$ cat config.mk
export PLATFORM = asap7
export DESIGN_NAME = ram_arbiter_flat
export DESIGN_NICKNAME = d
export VERILOG_FILES = /design/src/rtl/ram_arbiter_if.sv /design/src/rtl/ram_arbiter.sv /design/src/flat_wrapper.sv
export SDC_FILE = /design/constraint.sdc
export NUM_CORES = 1
export LEC_CHECK = 0
export BUFFER_PORTS_ARGS = -buffer_cell BUFx2_ASAP7_75t_R
export CELL_PAD_IN_SITES_DETAIL_PLACEMENT = 1
export CELL_PAD_IN_SITES_GLOBAL_PLACEMENT = 1
export CORE_MARGIN = 1
export CORE_UTILIZATION = 25
export CORNER = BC
export CTS_CLUSTER_SIZE = 20
export DETAILED_ROUTE_END_ITERATION = 8
export PLACE_DENSITY_LB_ADDON = 0.1
export REMOVE_ABC_BUFFERS = 1
export SYNTH_ARGS = -nofsm -noshare
export SYNTH_HDL_FRONTEND = slang
export SYNTH_SLANG_ARGS = --single-unit
export TNS_END_PERCENT = 20
$ cat constraint.sdc
# times in ps, capacitances in fF
create_clock -name i_clk -period 590 [get_ports i_clk]
set_clock_uncertainty 20 [all_clocks]
set_input_delay 88.5 -clock i_clk [delete_from_list [all_inputs] [get_ports i_clk]]
set_output_delay 88.5 -clock i_clk [all_outputs]
set_load 0.5 [all_outputs]
$ cat src/rtl/ram_arbiter_if.sv
// Request/grant bundle between the two requesters, the arbiter and the data RAM.
// The master side drives requests and RAM read data; the slave side is the arbiter.
interface ram_arbiter_if #(
  parameter int unsigned DATA_WIDTH = 16,
  parameter int unsigned ADDR_WIDTH = 16
);
  logic [1:0]            req;
  logic [1:0]            lock;
  logic [1:0]            we;
  logic [ADDR_WIDTH-1:0] addr0;
  logic [ADDR_WIDTH-1:0] addr1;
  logic [DATA_WIDTH-1:0] wdata0;
  logic [DATA_WIDTH-1:0] wdata1;
  logic [1:0]            gnt;
  logic [1:0]            rvalid;
  logic [DATA_WIDTH-1:0] rdata;
  logic                  ram_we;
  logic [ADDR_WIDTH-1:0] ram_addr;
  logic [DATA_WIDTH-1:0] ram_wdata;
  logic [DATA_WIDTH-1:0] ram_rdata;

  modport master (
    output req, lock, we, addr0, addr1, wdata0, wdata1, ram_rdata,
    input  gnt, rvalid, rdata, ram_we, ram_addr, ram_wdata
  );

  modport slave (
    input  req, lock, we, addr0, addr1, wdata0, wdata1, ram_rdata,
    output gnt, rvalid, rdata, ram_we, ram_addr, ram_wdata
  );
endinterface

$ cat src/rtl/ram_arbiter.sv
// Two-port round-robin arbiter for a single-port data RAM with burst lock, hold limit
// and a read-return pipeline that tags read data with the issuing port.
module ram_arbiter #(
  parameter int unsigned DATA_WIDTH = 16,
  parameter int unsigned ADDR_WIDTH = 16,
  parameter int unsigned RD_LATENCY = 1,
  parameter int unsigned MAX_HOLD   = 8
) (
  input logic          i_clk,
  input logic          i_rst_n,
  ram_arbiter_if.slave bus
);

  localparam int unsigned HoldW     = $clog2(MAX_HOLD + 1);
  localparam int unsigned LastStage = RD_LATENCY - 1;
  localparam logic [HoldW-1:0] MaxHold = HoldW'(MAX_HOLD);

  logic             ptr_q, ptr_d;
  logic             owner_valid_q, owner_valid_d;
  logic             owner_q, owner_d;
  logic [HoldW-1:0] hold_q, hold_d;
  logic [RD_LATENCY-1:0] rv_valid_q;
  logic [RD_LATENCY-1:0] rv_port_q;

  logic gnt_any;
  logic gsel;
  logic rd_issue;

  // Arbitration; gated by reset so nothing is issued while reset is held.
  always_comb begin
    gnt_any = 1'b0;
    gsel    = 1'b0;
    if (i_rst_n) begin
      unique case (bus.req)
        2'b01: begin
          gnt_any = 1'b1;
          gsel    = 1'b0;
        end
        2'b10: begin
          gnt_any = 1'b1;
          gsel    = 1'b1;
        end
        2'b11: begin
          gnt_any = 1'b1;
          if (owner_valid_q && (hold_q < MaxHold)) begin
            gsel = owner_q;
          end else begin
            gsel = ~ptr_q;
          end
        end
        default: begin
          gnt_any = 1'b0;
          gsel    = 1'b0;
        end
      endcase
    end
  end

  assign bus.gnt = gnt_any ? (gsel ? 2'b10 : 2'b01) : 2'b00;

  always_comb begin
    bus.ram_we    = 1'b0;
    bus.ram_addr  = '0;
    bus.ram_wdata = '0;
    if (gnt_any) begin
      bus.ram_we    = bus.we[gsel];
      bus.ram_addr  = gsel ? bus.addr1 : bus.addr0;
      bus.ram_wdata = gsel ? bus.wdata1 : bus.wdata0;
    end
  end

  assign rd_issue = gnt_any & ~bus.we[gsel];

  // An owner that withdraws its request loses the lock immediately.
  always_comb begin
    ptr_d         = ptr_q;
    owner_valid_d = owner_valid_q & bus.req[owner_q];
    owner_d       = owner_q;
    hold_d        = '0;
    if (gnt_any) begin
      ptr_d         = gsel;
      owner_valid_d = bus.lock[gsel];
      owner_d       = gsel;
      if (owner_valid_q && (owner_q == gsel) && bus.req[~gsel]) begin
        hold_d = (hold_q == MaxHold) ? MaxHold : hold_q + HoldW'(1);
      end
    end
  end

  always_ff @(posedge i_clk or negedge i_rst_n) begin
    if (!i_rst_n) begin
      ptr_q         <= 1'b1;
      owner_valid_q <= 1'b0;
      owner_q       <= 1'b0;
      hold_q        <= '0;
    end else begin
      ptr_q         <= ptr_d;
      owner_valid_q <= owner_valid_d;
      owner_q       <= owner_d;
      hold_q        <= hold_d;
    end
  end

  // Read-return pipeline: one {valid, port} stage per cycle of RAM latency.
  always_ff @(posedge i_clk or negedge i_rst_n) begin
    if (!i_rst_n) begin
      rv_valid_q <= '0;
      rv_port_q  <= '0;
    end else begin
      rv_valid_q[0] <= rd_issue;
      rv_port_q[0]  <= gsel;
      for (int i = 1; i < RD_LATENCY; i++) begin
        rv_valid_q[i] <= rv_valid_q[i-1];
        rv_port_q[i]  <= rv_port_q[i-1];
      end
    end
  end

  assign bus.rvalid = {rv_valid_q[LastStage] &  rv_port_q[LastStage],
                       rv_valid_q[LastStage] & ~rv_port_q[LastStage]};
  assign bus.rdata  = bus.ram_rdata;

  gnt_onehot_a : assert property (@(posedge i_clk) disable iff (!i_rst_n) $onehot0(bus.gnt));
  rvalid_onehot_a : assert property (@(posedge i_clk) disable iff (!i_rst_n)
                                     $onehot0(bus.rvalid));

endmodule

$ cat src/flat_wrapper.sv
// flat-port wrapper written by rule: the top's interface ports become plain ports
module ram_arbiter_flat 
#(
  parameter int unsigned DATA_WIDTH = 16,
  parameter int unsigned ADDR_WIDTH = 16,
  parameter int unsigned RD_LATENCY = 1,
  parameter int unsigned MAX_HOLD   = 8
)
  (i_clk, i_rst_n, bus_req, bus_lock, bus_we, bus_addr0, bus_addr1, bus_wdata0, bus_wdata1, bus_ram_rdata, bus_gnt, bus_rvalid, bus_rdata, bus_ram_we, bus_ram_addr, bus_ram_wdata);
  ram_arbiter_if #(.DATA_WIDTH(DATA_WIDTH), .ADDR_WIDTH(ADDR_WIDTH)) bus_i ();
  input logic i_clk;
  input logic i_rst_n;
  input wire logic [$bits(bus_i.req)-1:0] bus_req;
  input wire logic [$bits(bus_i.lock)-1:0] bus_lock;
  input wire logic [$bits(bus_i.we)-1:0] bus_we;
  input wire logic [$bits(bus_i.addr0)-1:0] bus_addr0;
  input wire logic [$bits(bus_i.addr1)-1:0] bus_addr1;
  input wire logic [$bits(bus_i.wdata0)-1:0] bus_wdata0;
  input wire logic [$bits(bus_i.wdata1)-1:0] bus_wdata1;
  input wire logic [$bits(bus_i.ram_rdata)-1:0] bus_ram_rdata;
  output wire logic [$bits(bus_i.gnt)-1:0] bus_gnt;
  output wire logic [$bits(bus_i.rvalid)-1:0] bus_rvalid;
  output wire logic [$bits(bus_i.rdata)-1:0] bus_rdata;
  output wire logic [$bits(bus_i.ram_we)-1:0] bus_ram_we;
  output wire logic [$bits(bus_i.ram_addr)-1:0] bus_ram_addr;
  output wire logic [$bits(bus_i.ram_wdata)-1:0] bus_ram_wdata;
  assign bus_i.req = bus_req;
  assign bus_i.lock = bus_lock;
  assign bus_i.we = bus_we;
  assign bus_i.addr0 = bus_addr0;
  assign bus_i.addr1 = bus_addr1;
  assign bus_i.wdata0 = bus_wdata0;
  assign bus_i.wdata1 = bus_wdata1;
  assign bus_i.ram_rdata = bus_ram_rdata;
  assign bus_gnt = bus_i.gnt;
  assign bus_rvalid = bus_i.rvalid;
  assign bus_rdata = bus_i.rdata;
  assign bus_ram_we = bus_i.ram_we;
  assign bus_ram_addr = bus_i.ram_addr;
  assign bus_ram_wdata = bus_i.ram_wdata;
  ram_arbiter #(.DATA_WIDTH(DATA_WIDTH), .ADDR_WIDTH(ADDR_WIDTH), .RD_LATENCY(RD_LATENCY), .MAX_HOLD(MAX_HOLD)) u_core (.i_clk(i_clk), .i_rst_n(i_rst_n), .bus(bus_i));
endmodule
== Word level (Yosys, flattened, before mapping) ==
Cells that the tools add are included.

* Bits in registers: 9
* Bits in latches: 0
* RAM bits: 0
* Memory bits (read-only): 0
* Input port bits: 88
* Output and inout port bits: 53
* Logic and storage cells: 52
* Memories: 0

* Add/sub/neg operators: 1
* Multipliers: 0
* Div/mod/pow operators: 0
* $lt $le $gt $ge: 4
* Equality and inequality tests: 5
* Shift-type cells: 0
* Multiplexer cells: 24
* Bitwise operators: 8
* Reductions and logical operators: 4

{| class="wikitable"
|+ Operators by type and width
! operator !! count
|-
| two-way mux 16 bit || 4
|-
| two-way mux 1 bit || 14
|-
| two-way mux 4 bit || 3
|-
| less-than comparator 1 x 2 -> 1 bit (second input constant) || 3
|-
| adder 4 x 1 -> 4 bit (second input constant) || 1
|-
| bitwise AND 1 bit || 4
|-
| equality test 2 bit (second input constant) || 2
|-
| equality test 4 bit (second input constant) || 1
|-
| less-than comparator 4 bit (second input constant) || 1
|-
| two-way mux 2 bit || 2
|-
| NOT 1 bit || 4
|-
| logical AND 1 bit || 3
|-
| OR reduction 3 bit || 1
|-
| equality test 2 x 1 -> 1 bit (second input constant) || 1
|-
| case mux 1 bit (2 select lines) || 1
|-
| equality test 1 bit || 1
|}

== Depth between registers and ports, before layout ==
Gate-level depths: netlist of run 1.

* Word-level depth: 11
* Gate-level depth with buffers: 7
* Gate-level depth less buffers: 5

== Worst setup path after synthesis of run 1 ==
OpenSTA, ideal clock, no wires.

* Path kind: input -> output
* Start point: input bus_req[0]
* End point: output bus_gnt[1]
* Arrival time: 210.3 ps
* Data required time: 481.5 ps
* Setup slack: 271.2 ps
* Stages on the path: 6
* Path buffers: 3
* Cell sequence: OA211x2 > BUFx3 > OR3x2 > INVx6 > BUFx12f > BUFx2

* Cells in the longest elaborated chain, start to end: 5
* Elaborated cells on any way between the ends: 10
* Those cells by class: eq/ne: 3; mux: 6; reduce/logical: 1

{| class="wikitable"
|+ RTL lines
! item !! line !! source
|-
| start: declaration || flat_wrapper.sv:13 || <nowiki>input wire logic [$bits(bus_i.req)-1:0] bus_req;</nowiki>
|-
| equality test 2 bit || ram_arbiter.sv:34 || <nowiki>unique case (bus.req)</nowiki>
|-
| case mux 1 bit (2 select lines) * || ram_arbiter.sv:34 ||
|-
| two-way mux 1 bit * || ram_arbiter.sv:33 || <nowiki>if (i_rst_n) begin</nowiki>
|-
| named net u_core.gsel || ram_arbiter.sv:26 || <nowiki>logic gsel;</nowiki>
|-
| two-way mux 2 bit * (2 in series) || ram_arbiter.sv:59 || <nowiki>assign bus.gnt = gnt_any ? (gsel ? 2'b10 : 2'b01) : 2'b00;</nowiki>
|-
| end: declaration || flat_wrapper.sv:21 || <nowiki>output wire logic [$bits(bus_i.gnt)-1:0] bus_gnt;</nowiki>
|}

Mark *: on every way through the listed nets, which the timed path passes. The rest lies on a longest branch.

== Worst setup path in the final report of run 1 ==
* Start point: input bus_req[0]
* End point: output bus_ram_addr[3]

* Cells in the longest elaborated chain, start to end: 5
* Elaborated cells on any way between the ends: 10
* Those cells by class: eq/ne: 3; mux: 6; reduce/logical: 1

{| class="wikitable"
|+ RTL lines
! item !! line !! source
|-
| equality test 2 bit / equality test 2 x 1 -> 1 bit (equally long branches) || ram_arbiter.sv:34 ||
|-
| case mux 1 bit (2 select lines) / OR reduction 3 bit (equally long branches) || n/a ||
|-
| two-way mux 1 bit, on equally long branches || ram_arbiter.sv:33, ram_arbiter.sv:34 ||
|-
| two-way mux 16 bit / two-way mux 1 bit (equally long branches) || ram_arbiter.sv:67, ram_arbiter.sv:33 ||
|-
| two-way mux 16 bit * || ram_arbiter.sv:65 || <nowiki>if (gnt_any) begin</nowiki>
|-
| end: declaration || flat_wrapper.sv:25 || <nowiki>output wire logic [$bits(bus_i.ram_addr)-1:0] bus_ram_addr;</nowiki>
|}

Mark *: on every way between the ends. The rest lies on a longest branch, timed or not.

==> out/results.ini, run 1 <==
[grt]
grt_overflow=0
grt_usage=0.0648
grt_pass1_wl_um=1120
grt_max_degree=43
grt_pass1_vias=2331

[die]
fp.dieW_um=11.4
dieArea_um2=131
rows=34
initial_core_util=0.259
ios=141
coreArea_um2=86.3
die_h_um=11.4

[sta]
worstMarginPinSlew_ps=168
setup_slack_ps=194
finalHoldViolCount=0
final.period_utilization=0.671
maxSlewViolCount=0
setup_viol=0
max_slew_margin=0.474
timing.fmax_mhz=2520
finalCriticalPeriod_ps=396
fin_setup_tns_ps=0
rsz0062_at_grt=no
hold_slack_ps=23.7

[cells_and_area]
nNetsFinal=393
area_growth_pct=33.0
drive_above_1_share=0.424
multiInputGateArea_um2=13.7
final_area_um2=29.7
nFillCells=623
antenna_cells=0
seq_area_um2=3.41

[routing]
avgViaCountPerCell=5.69
routedWlPerCell_um=1.88
initialDrtViolationCount=45
dr.pass1.iters=3
wl_um=699
m4_length_um=124
wl_m2_um=223
ant_nets=0
num_vias=2117
route.detailed.drc=0
wl_m3_um=269

[power]
p_total_w=0.0000982
vdd_drop_max_v=0.000658
pwr_density_cell_mw_per_mm2=3310
power.leakage_nw=15.9

[critical_path]
critical_path.max_fanout=37
worstPathRequired_ps=482
arrival_ps=288
crit_slowest_cell=OA211x2
crit_chain=BUFx2 > OA211x2 > OR3x2 > INVx6 > OAI21x1 > BUFx2
crit_type=primary input to output port
endpoint_kind=output port
startpoint_type=primary input
max_stage_delay_ps=58
cpMostUsedCell=BUFx2
rr_endpoint=u_core.rv_valid_q
r2r_slack_ps=333
crit_path_start=bus_req[0]
r2r_start=u_core.hold_q[3]
r2r_cells=5

[worst_hold_path]
hold_path.class=flop to flop
min_from=u_core.ptr_q
whs_path_depth=1
min_to=u_core.ptr_q

[place]
placed_cell_area_um2=29.4
gp_congestion=0.540
hpwl_um=565
io_buffers=108
place_ws_ps=204

[yosys]
synth_warnings=1
synth.largest_area_cell=OAI21x1
yosys-top-cells-area=OAI21x1 (19%), DFFASRHQNx1 (15%), OR4x1 (15%), NAND2x1 (15%), BUFx2 (10%)
synth_cells=219
ys_ff_latch=9
ys_seq_area_frac=0.153
syn-cell-area_um2=22.3
synth_flop_cell=DFFASRHQNx1
syn_area_per_cell_um2=0.102
synth_top_area_share=0.193
postSynth.asyncResetShare=1.00
synth_cell_type_count=26

[clock_tree]
clock-sinks=9
clkTransAtPathRegs_ps=13
clock_latency_ps=29
root_buffer=BUFx2
post-cts-setup-buffer-count=0
cts_inserted_buffers=3
cts_max_path_buffers=2
cts_resized=0
cts_tree=done
ctsHtreeMaxLevel=1
cts_hold_buf=0

[run_status]
outcome=finished clean

[job]
drv_cap=0

==> how the worst max path moves through the flow <==
| stage | endpoint | cells after the start |
|---|---|---|
| floorplan | bus_ram_addr[0] | 4 |
| global route | bus_ram_addr[0] | 6 |
| global placement | bus_ram_addr[15] | 6 |
| detailed placement | bus_ram_wdata[13] | 6 |
| finish | bus_ram_addr[3] | 6 |
| CTS | bus_ram_wdata[10] | 6 |
==> critical path, delay by kind of cell <==
kind / cells / cell delay [ps]
buf+inv: 3 / 54
simple gates: 1 / 48
compound gates: 2 / 68
==> report_power, final <==
group          switching, W  internal (W)
combinational     0.0000314     0.0000296
sequential       0.00000257     0.0000174
clock            0.00000824    0.00000897
==> Yosys cell counts (2+ instances only) <==
library cell	number
INVx1	37
NAND2x1	37
OAI21x1	37
OR4x1	33
BUFx2	31
DFFASRHQNx1	9
AND4x1	6
BUFx12f	3
BUFx3	3
OA21x2	3
AO21x1	2
INVx2	2
NOR2x1	2
OA211x2	2
==> metrics by stage <==
stage / std cells / util
after floorplan: 190 / -
after global placement: 368 / 0.341
after detailed placement: 368 / 0.341
after CTS: 372 / 0.344
after global routing: 372 / 0.344
final: 372 / 0.344
==> final cells by class <==
cell class | count | share of cell area
Clock buffer | 4 | 0.00982
Inverter | 40 | 0.0624
Multi-Input combinational cell | 132 | 0.462
Sequential cell | 9 | 0.115
Tap cell | 68 | 0.0668
Tie cell | 9 | 0.0133
Timing Repair Buffer | 110 | 0.271
==> flip-flops by register name, summed over array words and instances, names as in the netlist <==
register	count
u_core.hold_q	4
u_core.rv_port_q	1
u_core.rv_valid_q	1
u_core.owner_q	1
u_core.ptr_q	1
u_core.owner_valid_q	1
==> layer usage <==
| layer | up-vias | GRT usage | share of wire |
|---|---|---|---|
| M7 | - | 0 | 0 |
| M6 | 0 | 0.0134 | 0.016 |
| M5 | 18 | 0.0395 | 0.10 |
| M4 | 76 | 0.0580 | 0.18 |
| M3 | 145 | 0.106 | 0.38 |
| M2 | 1003 | 0.114 | 0.32 |
| M1 | 875 | - | - |
==> cells by family after synthesis <==
logic type	count (synthesis)	synth area share
flip-flops	9	0.153
AO/OA/AOI/OAI	46	0.243
XOR/XNOR	2	0.0144
buffers and inverters	77	0.231
AND/OR/NAND/NOR	84	0.357
other	1	0.00196
==> layout by cell type (no fill, tap or decap), drive strengths merged, types with 2 or more instances in the layout <==
cell,synthesis,layout
AO21,2,2
AND4,6,6
OR4,33,33
NOR2,2,2
OAI21,37,37
NAND2,37,37
OA211,2,2
INV,40,40
TIEHI,1,9
DFFASRHQN,9,9
BUF,37,114
OA21,3,3
OR3,2,2
No activity file was read; power rests on OpenSTA's default activity.
==> run 2, diff against run 1 <==
==> constraint.sdc (replaced) <==
# times in ps, capacitances in fF
create_clock -name i_clk -period 370 [get_ports i_clk]
set_clock_uncertainty 20 [all_clocks]
set_input_delay 55.5 -clock i_clk [delete_from_list [all_inputs] [get_ports i_clk]]
set_output_delay 55.5 -clock i_clk [all_outputs]
set_load 0.5 [all_outputs]
==> out/results.ini, run 2 (synthesized netlist as in run 1, its figures left out) <==
[run_status]
outcome=finished clean

[clock_tree]
root_buffer=BUFx2
post-cts-setup-buffer-count=0
cts_hold_buf=0
clock-sinks=9
clkTransAtPathRegs_ps=14
cts_tree=done
clock_latency_ps=29
cts_max_path_buffers=2
ctsHtreeMaxLevel=1
cts_inserted_buffers=3
cts_resized=0

[routing]
dr.pass1.iters=4
wl_um=726
wl_m2_um=232
wl_m3_um=263
avgViaCountPerCell=5.83
num_vias=2179
initialDrtViolationCount=56
route.detailed.drc=0
routedWlPerCell_um=1.94
m4_length_um=132
ant_nets=0

[critical_path]
startpoint_type=flop
r2r_cells=5
critical_path.max_fanout=37
crit_end=bus_ram_we
endpoint_kind=output port
crit_path_start=u_core.owner_q
r2r_start=u_core.hold_q[3]
rr_endpoint=u_core.rv_valid_q
arrival_ps=226
worstPathRequired_ps=295
crit_type=flop to output port
r2r_slack_ps=136

[place]
placed_cell_area_um2=29.6
io_buffers=108
dp_cells=370
gp_congestion=0.556
hpwl_um=572

[die]
die_h_um=11.4
initial_core_util=0.259
ios=141
fp.dieW_um=11.4
dieArea_um2=131
rows=34
coreArea_um2=86.3

[cells_and_area]
final_area_um2=29.9
seq_area_um2=3.41
largest_register=u_core.hold_q
largest_reg_flops=4
drive_above_1_share=0.428
antenna_cells=0
area_growth_pct=34.0
final_cell_count_no_fill=374
layout_common_cells=BUFx2 (112), NAND2x1 (37), INVx1 (37), OAI21x1 (37), OR4x1 (33)
nNetsFinal=395
final_common_cell=BUFx2
multiInputGateArea_um2=13.7
nFillCells=608

[grt]
grt_pass1_vias=2274
grt_usage=0.0657
grt_max_degree=38
grt_overflow=0
grt_pass1_wl_um=1110

[job]
drv_cap=0

[sta]
hold_slack_ps=7.30
timing.fmax_mhz=3310
maxSlewViolCount=0
max_slew_margin=0.725
finalCriticalPeriod_ps=302
finalHoldViolCount=0
worstMarginPinSlew_ps=87.9
fin_setup_tns_ps=0
setup_viol=0
final.period_utilization=0.816
rsz0062_at_grt=no

[worst_hold_path]
hold_path.class=primary input to asynchronous set/reset pin

[power]
vdd_drop_max_v=0.00116
pwr_density_cell_mw_per_mm2=5260
power.leakage_nw=16.1

[run 2: cell types whose count changed in the layout (fill, tap and decap cells not counted), sizes merged]
cell  previous run  this run
BUF            114       116
[run 2: power by group]
group | switching, W | total [W] | internal [W] | leakage, nW
Combinational | 0.0000507 | 0.0000980 | 0.0000473 | 15.0
Clock | 0.0000131 | 0.0000274 | 0.0000143 | 0.174
Sequential | 0.00000420 | 0.0000320 | 0.0000278 | 0.958
[run 2: layer usage]
metal,share of wire,track usage,vias to the layer above
M1,-,-,879
M2,0.32,0.118,1041
M3,0.36,0.100,166
M4,0.18,0.0586,75
M5,0.12,0.0479,18
M6,0.015,0.0134,0
M7,0,0,-
[run 2: metrics by stage]
stage	worst slack, ps	utilization	power, W
after floorplan	73.1	-	0.0000883
after global placement	83.0	0.343	0.000132
after detailed placement	82.4	0.343	0.000132
after CTS	79.0	0.347	0.000159
after global routing	62.3	0.347	0.000166
final	68.1	0.347	0.000157
[run 2: cell type report]
class                           count  share of cell area
Tie cell                            9              0.0132
Sequential cell                     9               0.114
Inverter                           40              0.0619
Multi-Input combinational cell    132               0.458
Tap cell                           68              0.0663
Timing Repair Buffer              112               0.277
Clock buffer                        4             0.00975
[run 2: worst min path at each step]
stage / start / end / slack (ps) / cells past startpoint
3_5_place_dp: u_core.ptr_q / u_core.ptr_q / 24 / 1
3_3_place_gp: u_core.ptr_q / u_core.ptr_q / 24 / 1
2_1_floorplan: i_rst_n / u_core.ptr_q / 10 / 0
4_1_cts: i_rst_n / u_core.hold_q[2] / 8 / 1
6_report: i_rst_n / u_core.hold_q[2] / 7 / 1
5_1_grt: i_rst_n / u_core.hold_q[1] / 6 / 1
[run 2: critical path, cell delays in order (launching register included)]
cell and delay (ps):
DFFASRHQNx1 63, AND4x1 32, OR3x2 23, INVx6 20, OAI21x1 20, BUFx2 17
==> run 3, diff against run 2 <==
==> constraint.sdc (replaced) <==
# times in ps, capacitances in fF
create_clock -name i_clk -period 310 [get_ports i_clk]
set_clock_uncertainty 20 [all_clocks]
set_input_delay 46.5 -clock i_clk [delete_from_list [all_inputs] [get_ports i_clk]]
set_output_delay 46.5 -clock i_clk [all_outputs]
set_load 0.5 [all_outputs]
==> out/results.ini, run 3 (synthesized netlist as in run 1, its figures left out) <==
[routing]
wl_um=736
wl_m3_um=280
m4_length_um=115
num_vias=2179
ant_nets=0
dr.pass1.iters=2
routedWlPerCell_um=1.96
wl_m2_um=249
route.detailed.drc=0
initialDrtViolationCount=14
avgViaCountPerCell=5.80

[cells_and_area]
nNetsFinal=397
layout_common_cells=BUFx2 (113), NAND2x1 (37), INVx1 (37), OAI21x1 (37), OR4x1 (33)
final_cell_count_no_fill=376
drive_above_1_share=0.432
seq_area_um2=3.41
largest_reg_flops=4
multiInputGateArea_um2=13.7
final_common_cell=BUFx2
area_growth_pct=35.0
largest_register=u_core.hold_q
nFillCells=614
antenna_cells=0

[critical_path]
r2r_start=u_core.hold_q[3]
crit_path_start=u_core.hold_q[3]
arrival_ps=218
critical_path.max_fanout=37
crit_chain=INVx2 > OA211x2 > OR3x2 > INVx6 > OAI21x1 > BUFx2
endpoint_kind=output port
crit_slowest_cell=DFFASRHQNx1
max_stage_delay_ps=52
worstPathRequired_ps=244
crit_type=flop to output port
startpoint_type=flop

[power]
pwr-share-clk=0.173
internal_power_w=0.000107
power.leakage_nw=16.3
comb_power_share=0.625
swShare=0.432
seq_power_share=0.202
vdd_drop_max_v=0.00156
pwr_density_cell_mw_per_mm2=6280
p_sw_w=0.0000817

[worst_hold_path]
hold_path.class=primary input to asynchronous set/reset pin

[sta]
finalHoldViolCount=0
timing.fmax_mhz=3510
final.period_utilization=0.919
finalCriticalPeriod_ps=285
maxSlewViolCount=0
fin_setup_tns_ps=0
rsz0062_at_grt=no
max_slew_margin=0.759
worstMarginPinSlew_ps=77.2
setup_viol=0

[clock_tree]
cts_tree=done
root_buffer=BUFx2
post-cts-setup-buffer-count=0
clkTransAtPathRegs_ps=13
clock-sinks=9
ctsHtreeMaxLevel=1
cts_inserted_buffers=3
clock_latency_ps=29
cts_max_path_buffers=2

[place]
io_buffers=108
gp_congestion=0.543
hpwl_um=573
dp_cells=371

[job]
drv_cap=0

[die]
dieArea_um2=131
fp.dieW_um=11.4
rows=34
coreArea_um2=86.3
ios=141
die_h_um=11.4
initial_core_util=0.259

[grt]
grt_max_degree=38
grt_overflow=0
grt_usage=0.0674
grt_pass1_vias=2201
grt_pass1_wl_um=1140

[run_status]
outcome=finished clean

-- run 3: cell count changes in the layout (fill, tap and decap cells not counted) --
cell | previous run | this run
BUFx2 | 112 | 113
BUFx6f | 1 | 2
-- run 3: metal layers --
metal  part of all wire  track usage  up-vias
M3                 0.38        0.105      144
M2                 0.34        0.131     1056
M1                    -            -      883
M4                 0.16       0.0550       78
M6                0.015       0.0134        0
M7                    0            0        -
M5                 0.11       0.0398       18
-- run 3: power groups by stage --
| stage | combinational (W) | sequential [W] | clock [W] |
|---|---|---|---|
| finish | 0.000118 | 0.0000382 | 0.0000327 |
| floorplan | 0.0000672 | 0.0000382 | 0 |
| detailed placement | 0.000120 | 0.0000389 | 0 |
| global placement | 0.000119 | 0.0000389 | 0 |
| global route | 0.000126 | 0.0000385 | 0.0000354 |
| CTS | 0.000120 | 0.0000382 | 0.0000338 |
-- run 3: final cells by class --
class | count | share of cell area
clock buffer | 4 | 0.00968
timing repair buffer | 114 | 0.282
multi-input combinational | 132 | 0.455
tap | 68 | 0.0658
sequential | 9 | 0.113
tie | 9 | 0.0131
inverter | 40 | 0.0614
-- run 3: worst paths after layout --
path	end	cells past startpoint	slack, ps
setup / recovery	bus_ram_addr[11]	6	25
hold / removal	u_core.hold_q[1]	2	10
setup reg to reg	u_core.rv_valid_q	5	89
hold reg to reg	u_core.ptr_q	1	25
max in group asynchronous	u_core.ptr_q	2	235
min in group i_clk	u_core.owner_valid_q	2	13
-- run 3: stage by stage --
| step | total power [W] | hold slack, ps | util | setup slack, ps | cell area [um^2] |
|---|---|---|---|---|---|
| 2_1_floorplan | 0.000105 | 0.708 | - | 22.1 | 19.4 |
| 3_3_place_gp | 0.000158 | 24.6 | 0.345 | 52.6 | 29.8 |
| 3_5_place_dp | 0.000158 | 24.8 | 0.345 | 53.4 | 29.8 |
| 4_1_cts | 0.000192 | 10.2 | 0.349 | 27.3 | 30.1 |
| 5_1_grt | 0.000200 | 9.77 | 0.349 | 13.3 | 30.1 |
| 6_report | 0.000189 | 9.68 | 0.349 | 25.1 | 30.1 |
-- run 3: timing repair --
item	CTS	global route
hold endpoints to repair	8	0
hold buffers	1	0
setup endpoints to repair	0	0
resized for setup	0	0
-- run 3: critical path: cells and delay by family (launching register included) --
family,cells,cell delay (ps)
flip-flops,1,52
buffers and inverters,3,55
AO/OA/AOI/OAI,2,36
AND/OR/NAND/NOR,1,34
